<file path="src/rtl/shift_seq_ctrl_pkg.sv">
// Shared constants, state encoding and request type for the shift sequencer.
package shift_seq_ctrl_pkg;

    localparam int WIDTH    = 8;
    localparam int AMT_W    = 5;
    localparam int MAX_STEP = 7;

    typedef enum logic [1:0] {
        IDLE  = 2'd0,
        SHIFT = 2'd1,
        DONE  = 2'd2
    } state_t;

    localparam logic ID_A = 1'b0;
    localparam logic ID_B = 1'b1;

    typedef struct packed {
        logic [WIDTH-1:0] data;
        logic [AMT_W-1:0] amt;
        logic             dir;
    } req_t;

    // Size of the next pass: whatever is left, capped at one pass of the shifter.
    function automatic logic [2:0] step_of(input logic [AMT_W-1:0] rem);
        return (rem > AMT_W'(MAX_STEP)) ? 3'(MAX_STEP) : rem[2:0];
    endfunction

endpackage

</file>
<file path="src/rtl/shift_seq_ctrl_if.sv">
// Requester A/B, result and status signals of the shift sequencer.
interface shift_seq_ctrl_if;
    import shift_seq_ctrl_pkg::*;

    logic             a_valid;
    logic             a_ready;
    logic [WIDTH-1:0] a_data;
    logic [AMT_W-1:0] a_amt;
    logic             a_dir;

    logic             b_valid;
    logic             b_ready;
    logic [WIDTH-1:0] b_data;
    logic [AMT_W-1:0] b_amt;
    logic             b_dir;

    logic             out_valid;
    logic             out_ready;
    logic [WIDTH-1:0] out_data;
    logic             out_id;
    logic             busy;

    // Requesters and consumer side.
    modport master (
        output a_valid, a_data, a_amt, a_dir,
        output b_valid, b_data, b_amt, b_dir,
        output out_ready,
        input  a_ready, b_ready, out_valid, out_data, out_id, busy
    );

    // Sequencer side.
    modport slave (
        input  a_valid, a_data, a_amt, a_dir,
        input  b_valid, b_data, b_amt, b_dir,
        input  out_ready,
        output a_ready, b_ready, out_valid, out_data, out_id, busy
    );

endinterface

</file>
<file path="src/rtl/shift_pass_8.sv">
// One 0-7 position logical shift pass. Left shift is a 3-stage log shifter;
// right shift reuses it by bit-reversing the operand before and after.
module shift_pass_8
    import shift_seq_ctrl_pkg::*;
(
    input  logic [WIDTH-1:0] data,
    input  logic [2:0]       step,
    input  logic             dir,
    output logic [WIDTH-1:0] result
);

    logic [WIDTH-1:0] rev_in;
    logic [WIDTH-1:0] rev_out;
    logic [WIDTH-1:0] fwd;
    logic [WIDTH-1:0] s1;
    logic [WIDTH-1:0] s2;
    logic [WIDTH-1:0] s3;

    for (genvar i = 0; i < WIDTH; i++) begin : g_rev
        assign rev_in[i]  = data[WIDTH-1-i];
        assign rev_out[i] = s3[WIDTH-1-i];
    end

    assign fwd    = dir ? rev_in : data;
    assign s1     = step[0] ? {fwd[WIDTH-2:0], 1'b0}   : fwd;
    assign s2     = step[1] ? {s1[WIDTH-3:0], 2'b00}   : s1;
    assign s3     = step[2] ? {s2[WIDTH-5:0], 4'b0000} : s2;
    assign result = dir ? rev_out : s3;

endmodule

</file>
<file path="src/rtl/shift_seq_ctrl.sv">
// Round-robin sequencer sharing one single-pass shifter between requesters A
// and B. Large amounts are applied as repeated passes of at most MAX_STEP.
module shift_seq_ctrl
    import shift_seq_ctrl_pkg::*;
(
    input  logic              clk,
    input  logic              rst_n,
    shift_seq_ctrl_if.slave   bus
);

    state_t           state;
    state_t           state_nxt;
    logic [WIDTH-1:0] acc;
    logic [AMT_W-1:0] rem;
    logic             dir_q;
    logic             id_q;
    logic             last_grant;

    logic             gnt_a;
    logic             gnt_b;
    logic             accept;
    req_t             req_sel;
    logic [2:0]       step;
    logic [AMT_W-1:0] rem_nxt;
    logic [WIDTH-1:0] acc_shift;

    // Arbitration: a lone valid wins, on contention the one not served last wins.
    always_comb begin
        gnt_a  = bus.a_valid && (!bus.b_valid || (last_grant == ID_B));
        gnt_b  = bus.b_valid && (!bus.a_valid || (last_grant == ID_A));
        accept = (state == IDLE) && (gnt_a || gnt_b);
        if (gnt_b) begin
            req_sel.data = bus.b_data;
            req_sel.amt  = bus.b_amt;
            req_sel.dir  = bus.b_dir;
        end else begin
            req_sel.data = bus.a_data;
            req_sel.amt  = bus.a_amt;
            req_sel.dir  = bus.a_dir;
        end
    end

    assign step    = step_of(rem);
    assign rem_nxt = rem - AMT_W'(step);

    shift_pass_8 u_pass (
        .data   (acc),
        .step   (step),
        .dir    (dir_q),
        .result (acc_shift)
    );

    // State register; reset drops any in-flight operation.
    always_ff @(posedge clk or negedge rst_n) begin
        if (!rst_n) state <= IDLE;
        else        state <= state_nxt;
    end

    // Next-state: zero amount skips SHIFT, last pass goes to DONE, DONE waits for consumer.
    always_comb begin
        state_nxt = state;
        unique case (state)
            IDLE: begin
                if (accept) state_nxt = (req_sel.amt == '0) ? DONE : SHIFT;
            end
            SHIFT: begin
                if (rem_nxt == '0) state_nxt = DONE;
            end
            DONE: begin
                if (bus.out_ready) state_nxt = IDLE;
            end
            default: state_nxt = IDLE;
        endcase
    end

    // Outputs: readies only in IDLE, result held straight from the registers.
    always_comb begin
        bus.a_ready   = (state == IDLE) && gnt_a;
        bus.b_ready   = (state == IDLE) && gnt_b;
        bus.out_valid = (state == DONE);
        bus.busy      = (state != IDLE);
        bus.out_data  = acc;
        bus.out_id    = id_q;
    end

    // Operand capture on accept, then one pass per SHIFT cycle.
    always_ff @(posedge clk or negedge rst_n) begin
        if (!rst_n) begin
            acc        <= '0;
            rem        <= '0;
            dir_q      <= 1'b0;
            id_q       <= ID_A;
            last_grant <= ID_B;
        end else if (accept) begin
            acc        <= req_sel.data;
            rem        <= req_sel.amt;
            dir_q      <= req_sel.dir;
            id_q       <= gnt_b ? ID_B : ID_A;
            last_grant <= gnt_b ? ID_B : ID_A;
        end else if (state == SHIFT) begin
            acc <= acc_shift;
            rem <= rem_nxt;
        end
    end

endmodule

</file>
<file path="src/flat_wrapper.sv">
// flat-port wrapper written by rule: the top's interface ports become plain ports
module shift_seq_ctrl_flat import shift_seq_ctrl_pkg::*;
  (clk, rst_n, bus_a_valid, bus_a_data, bus_a_amt, bus_a_dir, bus_b_valid, bus_b_data, bus_b_amt, bus_b_dir, bus_out_ready, bus_a_ready, bus_b_ready, bus_out_valid, bus_out_data, bus_out_id, bus_busy);
  shift_seq_ctrl_if bus_i ();
  input  logic clk;
  input  logic rst_n;
  input wire logic [$bits(bus_i.a_valid)-1:0] bus_a_valid;
  input wire logic [$bits(bus_i.a_data)-1:0] bus_a_data;
  input wire logic [$bits(bus_i.a_amt)-1:0] bus_a_amt;
  input wire logic [$bits(bus_i.a_dir)-1:0] bus_a_dir;
  input wire logic [$bits(bus_i.b_valid)-1:0] bus_b_valid;
  input wire logic [$bits(bus_i.b_data)-1:0] bus_b_data;
  input wire logic [$bits(bus_i.b_amt)-1:0] bus_b_amt;
  input wire logic [$bits(bus_i.b_dir)-1:0] bus_b_dir;
  input wire logic [$bits(bus_i.out_ready)-1:0] bus_out_ready;
  output wire logic [$bits(bus_i.a_ready)-1:0] bus_a_ready;
  output wire logic [$bits(bus_i.b_ready)-1:0] bus_b_ready;
  output wire logic [$bits(bus_i.out_valid)-1:0] bus_out_valid;
  output wire logic [$bits(bus_i.out_data)-1:0] bus_out_data;
  output wire logic [$bits(bus_i.out_id)-1:0] bus_out_id;
  output wire logic [$bits(bus_i.busy)-1:0] bus_busy;
  assign bus_i.a_valid = bus_a_valid;
  assign bus_i.a_data = bus_a_data;
  assign bus_i.a_amt = bus_a_amt;
  assign bus_i.a_dir = bus_a_dir;
  assign bus_i.b_valid = bus_b_valid;
  assign bus_i.b_data = bus_b_data;
  assign bus_i.b_amt = bus_b_amt;
  assign bus_i.b_dir = bus_b_dir;
  assign bus_i.out_ready = bus_out_ready;
  assign bus_a_ready = bus_i.a_ready;
  assign bus_b_ready = bus_i.b_ready;
  assign bus_out_valid = bus_i.out_valid;
  assign bus_out_data = bus_i.out_data;
  assign bus_out_id = bus_i.out_id;
  assign bus_busy = bus_i.busy;
  shift_seq_ctrl u_core (.clk(clk), .rst_n(rst_n), .bus(bus_i));
endmodule
</file>
<file path="config.mk">
export PLATFORM = ihp-sg13g2
export DESIGN_NAME = shift_seq_ctrl_flat
export DESIGN_NICKNAME = d
export VERILOG_FILES = /design/src/rtl/shift_seq_ctrl_pkg.sv /design/src/rtl/shift_seq_ctrl_if.sv /design/src/rtl/shift_pass_8.sv /design/src/rtl/shift_seq_ctrl.sv /design/src/flat_wrapper.sv
export SDC_FILE = /design/constraint.sdc
export NUM_CORES = 1
export LEC_CHECK = 0
export ABC_AREA = 0
export BUFFER_PORTS_ARGS = -buffer_cell sg13g2_buf_1
export CAP_MARGIN = 40
export CORE_MARGIN = 20
export CORE_UTILIZATION = 57
export CTS_BUF_LIST = sg13g2_buf_2
export DETAILED_ROUTE_END_ITERATION = 12
export GPL_TIMING_DRIVEN = 0
export MAX_ROUTING_LAYER = Metal4
export PLACE_DENSITY = 0.84
export RECOVER_POWER = 25
export SYNTH_ARGS = -nofsm -noshare
export SYNTH_HDL_FRONTEND = slang
export SYNTH_HIERARCHICAL = 1
export SYNTH_SLANG_ARGS = --single-unit
</file>
<file path="constraint.sdc">
create_clock -name clk -period 2.85 [get_ports clk]
set_clock_uncertainty 0.2 [all_clocks]
set_input_delay 0.57 -clock clk [delete_from_list [all_inputs] [get_ports clk]]
set_output_delay 0.57 -clock clk [all_outputs]
set_load 0.02 [all_outputs]
</file>
==> flow_summary.toml, run 1 <==
[route]
drt_iter0_drc = 112
antenna_left = 0
vias = 1576
drt_first_pass_iters = 4
vias_per_cell = 6.304
avgRoutedWirePerCell_um = 26.02
drt-total-wl_mm = 6.505
remaining_drc_errors = 0

[setup_path]
start_kind = "primary input"
critPathTopFamily = "buffers and inverters"
path_buf_inv = 5
r2r_setup_slack_ps = 690
crit_path_start = "bus_b_valid"
path_depth = 8
max_stage_delay_ps = 170
crit_fanout = 8
path_class = "primary input to output port"
endpoint = "bus_a_ready"
cp_slowest_cell = "buf_1"
critPathMostFrequentCell = "buf_1"
regToRegEndpoint = "u_core/bus.out_data[3]"
cp.arrival_ps = 1600
r2r_start = "u_core/rem[3]"
critPathCaptureType = "output port"
reg2reg_depth = 11
cp_cell_sequence = "buf_2, buf_1, or2_1, nand2_2, buf_2, buf_1, nor2_1, buf_1"
crit_required_ps = 2080

[synthesis]
synthCells = 188
ys.flop_type = "dfrbpq_1"
synth_cell_type_count = 29
yosysSeqAreaShare_pct = 28.73
ys_ff_latch = 18
syn_area_um2 = 3070
synth_warnings = 5
synth.net_count = 221
avgSynthCellArea_um2 = 16.33

[hold_path]
hold_class = "flip-flop to flip-flop"

[sta]
setup_violations = 0
slew_headroom_pct = 89.36
maxSlewViolCount = 0
rsz0062_at_grt = "no"
min_period_over_period_pct = 83.00
fanout_violations = 0
worst_pin_slew_ps = 266.9
max_freq_ghz = 0.4227
final.min_clock_period_ps = 2366
setup_tns_ps = 0
holdWs_ps = 100.5
hold_violations = 0

[outcome]
status = "complete, no violations"

[layout]
final-seq-area_um2 = 881.8
postLayoutCellArea_um2 = 3525
nets = 283
antenna_cells = 0
fill_cells = 222
multiInputGateArea_um2 = 1901
postLayoutCoreUtil_pct = 71.02
area_growth_pct = 14.83
drive_gt1_share_pct = 8.800

[global_route]
grt_usage_pct = 10.16
overflow = 0
grt_pass1_vias = 1724
antenna_found_initial = 0
grt_max_degree = 9
grt_pass1_wl_mm = 10.34

[floorplan]
core_area_um2 = 4964
rows = 18
die_h_um = 113.4
die_width_um = 113.4
dieArea_um2 = 12860
tapCellCount = 0
ios = 46
start_util_pct = 61.84

[job]
maxCapViolations = 0

[clocking]
post_cts_resized = 0
postCtsSetupBuffers = 0
clk_latency_ps = 190
cts_buffers = 5
clock-sinks = 18
clk_pin_slew_worst_paths_ps = 60
cts_max_level = 2
root_buffer = "buf_2"
cts_tree = "done"
cts.path.max_buffers = 2
cts_hold_buf = 0

[pwr]
cellLeakagePower_nw = 116.0
p_per_area_nw_per_um2 = 493.6
peakVddDrop_mv = 1.819
power_w = 0.001740

[placed_design]
io_buffers = 44
hpwl_mm = 5.386
gp_congestion = 0.6854
dpl_cell_area_um2 = 3469
## synth_stat cells (2+ instances only)
| cell | number | area share (%) |
|---|---|---|
| mux2_2 | 5 | 3.3 |
| inv_1 | 14 | 2.5 |
| mux4_1 | 8 | 9.9 |
| a221oi_1 | 4 | 1.9 |
| buf_16 | 2 | 3.0 |
| buf_2 | 3 | 0.89 |
| a21o_1 | 5 | 2.1 |
| nand2_1 | 14 | 3.3 |
| xor2_1 | 2 | 0.95 |
| nand3_1 | 5 | 1.5 |
| o21ai_1 | 13 | 3.8 |
| dfrbpq_1 | 18 | 29 |
| mux2_1 | 27 | 16 |
| nor2b_1 | 10 | 3.0 |
| nor3_1 | 3 | 0.89 |
| and2_1 | 5 | 1.5 |
| nor2_1 | 8 | 1.9 |
| a21oi_1 | 14 | 4.1 |
| nand2b_1 | 7 | 2.1 |
| a22oi_1 | 7 | 2.5 |
| buf_8 | 3 | 2.3 |
| nor4_1 | 4 | 1.4 |
## cell usage in the layout, fill, tap and decap left out, drive strengths merged
master  synthesis  layout
nor2b          11      11
xor2            2       2
nor2            8       8
mux4            8       8
and2            5       5
mux2           32      32
or2             1       1
o21ai          13      13
nor4            4       4
nand2b          8       8
inv            14      16
nor3            3       3
nand2          15      15
dfrbpq         18      18
and3            1       1
buf            10      70
a21oi          14      14
a221oi          4       4
nand3           5       5
a22oi           7       7
a21o            5       5
## worst register-to-register path: cells and delay by family, from the launching register on
family | cells | stage delay [ps]
flops | 1 | 210
mux | 4 | 550
simple gates | 2 | 270
buf+inv | 3 | 460
compound gates | 1 | 230
xor+xnor | 1 | 130
## cell type report
cell class / count / area share (%)
inverter: 14 / 2.162
timing repair buffer: 55 / 11.32
buffer: 10 / 5.970
sequential: 18 / 25.01
multi-input combinational: 146 / 53.94
clock inverter: 2 / 0.3088
clock buffer: 5 / 1.287
## flip-flops by register name, summed over array words and instances, names as in the netlist
name                 flops
u_core/state             2
u_core/dir_q             1
u_core/bus.out_id        1
u_core/bus.out_data      8
u_core/last_grant        1
u_core/rem               5
## logic make-up after synthesis
group	share of synthesized area (%)
AND/OR/NAND/NOR	17.44
XOR/XNOR	0.9457
AO/OA/AOI/OAI	14.41
multiplexers	29.14
buffers and inverters	9.339
flip-flops	28.73
## metrics by stage
stage,worst slack (ps),instances
CTS,487.1,250
global placement,775.3,232
global route,387.8,250
detailed placement,497.2,243
finish,484.5,250
floorplan,906.0,188
## routing by layer
metal	global-route usage (%)	wire length [um]	vias to the layer above
Metal1	-	-	827
Metal2	18.28	3321	711
Metal3	11.71	2945	38
Metal4	0	237	0
Metal5	-	0	-
## where the power goes
part | internal (W) | total (W) | switching [W]
sequential | 0.000509 | 0.000600 | 0.0000915
clock | 0.0000370 | 0.0000944 | 0.0000574
combinational | 0.000565 | 0.00105 | 0.000481
total | 0.00111 | 0.00174 | 0.000630
## worst min path at each step
stage / slack (ps) / from / to / cells after the start
floorplan: 70 / u_core/last_grant / u_core/last_grant / 1
global placement: 80 / u_core/last_grant / u_core/last_grant / 1
detailed placement: 90 / u_core/last_grant / u_core/last_grant / 1
CTS: 100 / u_core/last_grant / u_core/last_grant / 1
global route: 130 / u_core/bus.out_id / u_core/bus.out_id / 1
finish: 100 / u_core/last_grant / u_core/last_grant / 1
(Power assumes the default switching activity.)
==> run 2, diff against run 1 <==
- clock period: 2.85 -> 2.3 ns (I/O delays scaled with it)
==> flow_summary.toml, run 2 (synthesis results as in run 1) <==
[sta]
maxSlewViolCount = 0
setup_tns_ps = 0
worst_pin_slew_ps = 267.5
final.min_clock_period_ps = 2154
rsz0062_at_grt = "no"
max_freq_ghz = 0.4643
min_period_over_period_pct = 93.64
hold_violations = 0
setup_violations = 0
fanout_violations = 0
slew_headroom_pct = 89.33
worst_slack_ps = 146.4

[pwr]
peakVddDrop_mv = 2.253
cellLeakagePower_nw = 115.8
p_per_area_nw_per_um2 = 613.1

[setup_path]
regToRegEndpoint = "u_core/bus.out_data[3]"
critPathTopFamily = "buffers and inverters"
reg2reg_depth = 12
crit_path_start = "u_core/rem[3]"
cp.arrival_ps = 2030
r2r_start = "u_core/rem[3]"
crit_required_ps = 2180
max_stage_delay_ps = 210
path_depth = 12
crit_fanout = 8
cp_cell_sequence = "nor2_1, buf_1, nand2_1, buf_16, buf_1, xor2_1, mux2_1, a221oi_1, buf_2, mux2_1, mux2_1, mux2_1"
start_kind = "flip-flop"
critPathMostFrequentCell = "mux2_1"
path_class = "flip-flop to flip-flop"
r2r_setup_slack_ps = 150
critPathCaptureType = "flip-flop"
endpoint = "u_core/bus.out_data[3]"
path_buf_inv = 4
cp_slowest_cell = "dfrbpq_1"

[floorplan]
dieArea_um2 = 12860
tapCellCount = 0
rows = 18
ios = 46
die_width_um = 113.4
die_h_um = 113.4
start_util_pct = 61.84
core_area_um2 = 4964

[layout]
final_common_cell = "buf_1"
nets = 284
drive_gt1_share_pct = 9.163
fill_cells = 221
layout_common_cells = "buf_1 (56), mux2_1 (27), dfrbpq_1 (18), inv_1 (16)"
largest_register_ffs = 8
area_growth_pct = 15.13
antenna_cells = 0

[global_route]
grt_usage_pct = 10.16
grt_pass1_vias = 1724
antenna_found_initial = 0
overflow = 0
grt_max_degree = 9
grt_pass1_wl_mm = 10.34

[outcome]
status = "complete, no violations"

[route]
drt-total-wl_mm = 6.515
drt_first_pass_iters = 4
antenna_left = 0
vias_per_cell = 6.275
remaining_drc_errors = 0
vias = 1575
avgRoutedWirePerCell_um = 25.96
drt_iter0_drc = 96

[placed_design]
gp_congestion = 0.6854
dpl_worst_slack_ps = 158.2
io_buffers = 44
hpwl_mm = 5.386

[clocking]
clock-sinks = 18
clk_latency_ps = 190
root_buffer = "buf_2"
cts_hold_buf = 0
clk_pin_slew_worst_paths_ps = 60
cts.path.max_buffers = 2
cts_buffers = 5
cts_tree = "done"
cts_max_level = 2

[job]
maxCapViolations = 0

[hold_path]
hold_class = "flip-flop to flip-flop"
worstHoldStart = "u_core/last_grant"
-- run 2: cell count changes in the layout (fill, tap and decap cells not counted), sizes merged --
cell  change
buf       +1
-- run 2: layer usage --
metal | track usage, % | routed length, um
Metal4 | 0 | 204
Metal2 | 18.28 | 3359
Metal5 | - | 0
Metal3 | 11.71 | 2951
-- run 2: final cells by class --
type	instances	area [um2]	share of cell area (%)
buffer	10	210.5	5.955
sequential	18	881.8	24.95
clock buffer	5	45.36	1.283
clock inverter	2	10.89	0.3080
inverter	14	76.20	2.156
multi-input combinational	146	1901	53.80
timing repair buffer	56	408.2	11.55
-- run 2: worst min-delay path by stage --
stage	end	slack, ps	depth (start not counted)
2_1_floorplan	u_core/last_grant	70	1
3_3_place_gp	u_core/last_grant	80	1
3_5_place_dp	u_core/last_grant	90	1
4_1_cts	u_core/last_grant	100	1
5_1_grt	u_core/bus.out_id	130	1
6_report	u_core/last_grant	100	1
-- run 2: power breakdown --
group | internal, W | switching [W]
logic | 0.000705 | 0.000600
clock network | 0.0000458 | 0.0000711
registers | 0.000630 | 0.000114
-- run 2: stage by stage --
stage	instances	power (W)	instance area, um2	hold slack [ps]	util [%]
6_report	251	0.002167	3534	100.4	71.20
5_1_grt	251	0.002290	3534	132.9	71.20
4_1_cts	250	0.002152	3525	103.9	71.02
3_5_place_dp	243	0.002035	3469	88.67	69.88
3_3_place_gp	232	0.001973	3389	82.34	68.27
2_1_floorplan	188	0.001744	3070	68.32	-
-- run 2: timing repair --
action                                  4_1_cts  5_1_grt
setup buffers                                 0        1
endpoints found under the setup margin        0        2
gates resized for setup                       0        0
==> run 3, diff against run 2 <==
- PLACE_DENSITY: 0.84 -> not set
- PLACE_DENSITY_LB_ADDON: not set -> 0.25
==> flow_summary.toml, run 3 (synthesis results as in run 1) <==
[layout]
area_growth_pct = 14.83
layout_common_cells = "buf_1 (56), mux2_1 (27), dfrbpq_1 (18), inv_1 (16)"
final_common_cell = "buf_1"
largest_register_ffs = 8
nets = 283
postLayoutCellArea_um2 = 3525
drive_gt1_share_pct = 8.800
antenna_cells = 0
finalNonFillerCells = 250

[hold_path]
holdPathEnd = "u_core/last_grant"
worstHoldPathCells = 1
worstHoldStart = "u_core/last_grant"
hold_class = "flip-flop to flip-flop"

[setup_path]
critPathCaptureType = "output port"
r2r_start = "u_core/rem[3]"
crit_required_ps = 1640
reg2reg_depth = 11
regToRegEndpoint = "u_core/bus.out_data[4]"
cp.arrival_ps = 1470
path_class = "primary input to output port"
crit_fanout = 8
start_kind = "primary input"
r2r_setup_slack_ps = 190
crit_path_start = "bus_b_valid"

[global_route]
grt_pass1_wl_mm = 9.820
metal3_usage_pct = 10.82
antenna_found_initial = 0
grt_max_degree = 9
metal2_usage_pct = 17.03
overflow = 0
use_metal4_pct = 0
grt-busiest-layer = "Metal2"
grt_usage_pct = 9.434
grt_pass1_vias = 1604

[sta]
worst_pin_slew_ps = 270.0
hold_violations = 0
rsz0062_at_grt = "no"
setup_tns_ps = 0
min_period_over_period_pct = 92.50
slew_headroom_pct = 89.23
max_freq_ghz = 0.4700
fanout_violations = 0
maxSlewViolCount = 0
final.min_clock_period_ps = 2127
setup_violations = 0

[job]
maxCapViolations = 0

[placed_design]
io_buffers = 44
placed_cells = 243
gp_congestion = 0.7043
hpwl_mm = 5.230
dpl_cell_area_um2 = 3469

[route]
vias = 1552
drt_iter0_drc = 50
drt_first_pass_iters = 4
avgRoutedWirePerCell_um = 24.57
drt-total-wl_mm = 6.143
vias_per_cell = 6.208
antenna_left = 0
remaining_drc_errors = 0

[floorplan]
die_h_um = 113.4
die_width_um = 113.4
rows = 18
ios = 46
start_util_pct = 61.84
core_area_um2 = 4964
tapCellCount = 0
dieArea_um2 = 12860

[clocking]
cts_buffers = 5
clock-sinks = 18
cts_tree = "done"
cts_hold_buf = 0
clk_latency_ps = 190
postCtsSetupBuffers = 0
clk_pin_slew_worst_paths_ps = 70
post_cts_resized = 0
cts.path.max_buffers = 2
root_buffer = "buf_2"
cts_max_level = 2

[pwr]
peakVddDrop_mv = 6.905
cellLeakagePower_nw = 110.1
p_per_area_nw_per_um2 = 607.3

[outcome]
status = "complete, no violations"
## run 3: cell count changes in the layout (fill, tap and decap cells not counted), sizes merged
cell,change
buf,-1
## run 3: worst max path at each step
stage / slack, ps / end
5_1_grt: 70 / u_core/bus.out_data[3]
3_3_place_gp: 370 / u_core/bus.out_data[3]
6_report: 170 / bus_a_ready
2_1_floorplan: 580 / bus_a_ready
4_1_cts: 190 / bus_a_ready
3_5_place_dp: 190 / bus_a_ready
## run 3: layer usage
| layer | vias up | wire length, um |
|---|---|---|
| Metal5 | - | 0 |
| Metal4 | 0 | 158 |
| Metal3 | 37 | 2761 |
| Metal2 | 685 | 3223 |
| Metal1 | 830 | - |
## run 3: cell type report
type	count	area, um2
Buffer	10	210.5
Multi-Input combinational cell	146	1901
Sequential cell	18	881.8
Clock buffer	5	45.36
Timing Repair Buffer	55	399.2
Fill cell	248	1439
Clock inverter	2	10.89
Inverter	14	76.20
## run 3: power by group
group	switching, W	internal (W)
Clock	0.0000690	0.0000458
Combinational	0.000582	0.000701
Sequential	0.000112	0.000630
## run 3: critical path, cell delays in order
cell	delay [ps]
buf_2	70
buf_1	150
or2_1	160
nand2_2	130
buf_2	130
buf_1	150
nor2_1	80
buf_1	140
## run 3: stage by stage
stage	power, W	worst slack [ps]	hold slack, ps	utilization [%]
detailed placement	0.002024	194.8	104.0	69.88
CTS	0.002139	191.0	122.2	71.02
global route	0.002269	70.55	134.1	71.02
finish	0.002141	172.6	117.2	71.02
floorplan	0.001744	576.0	68.32	-
global placement	0.001969	374.5	86.85	68.27
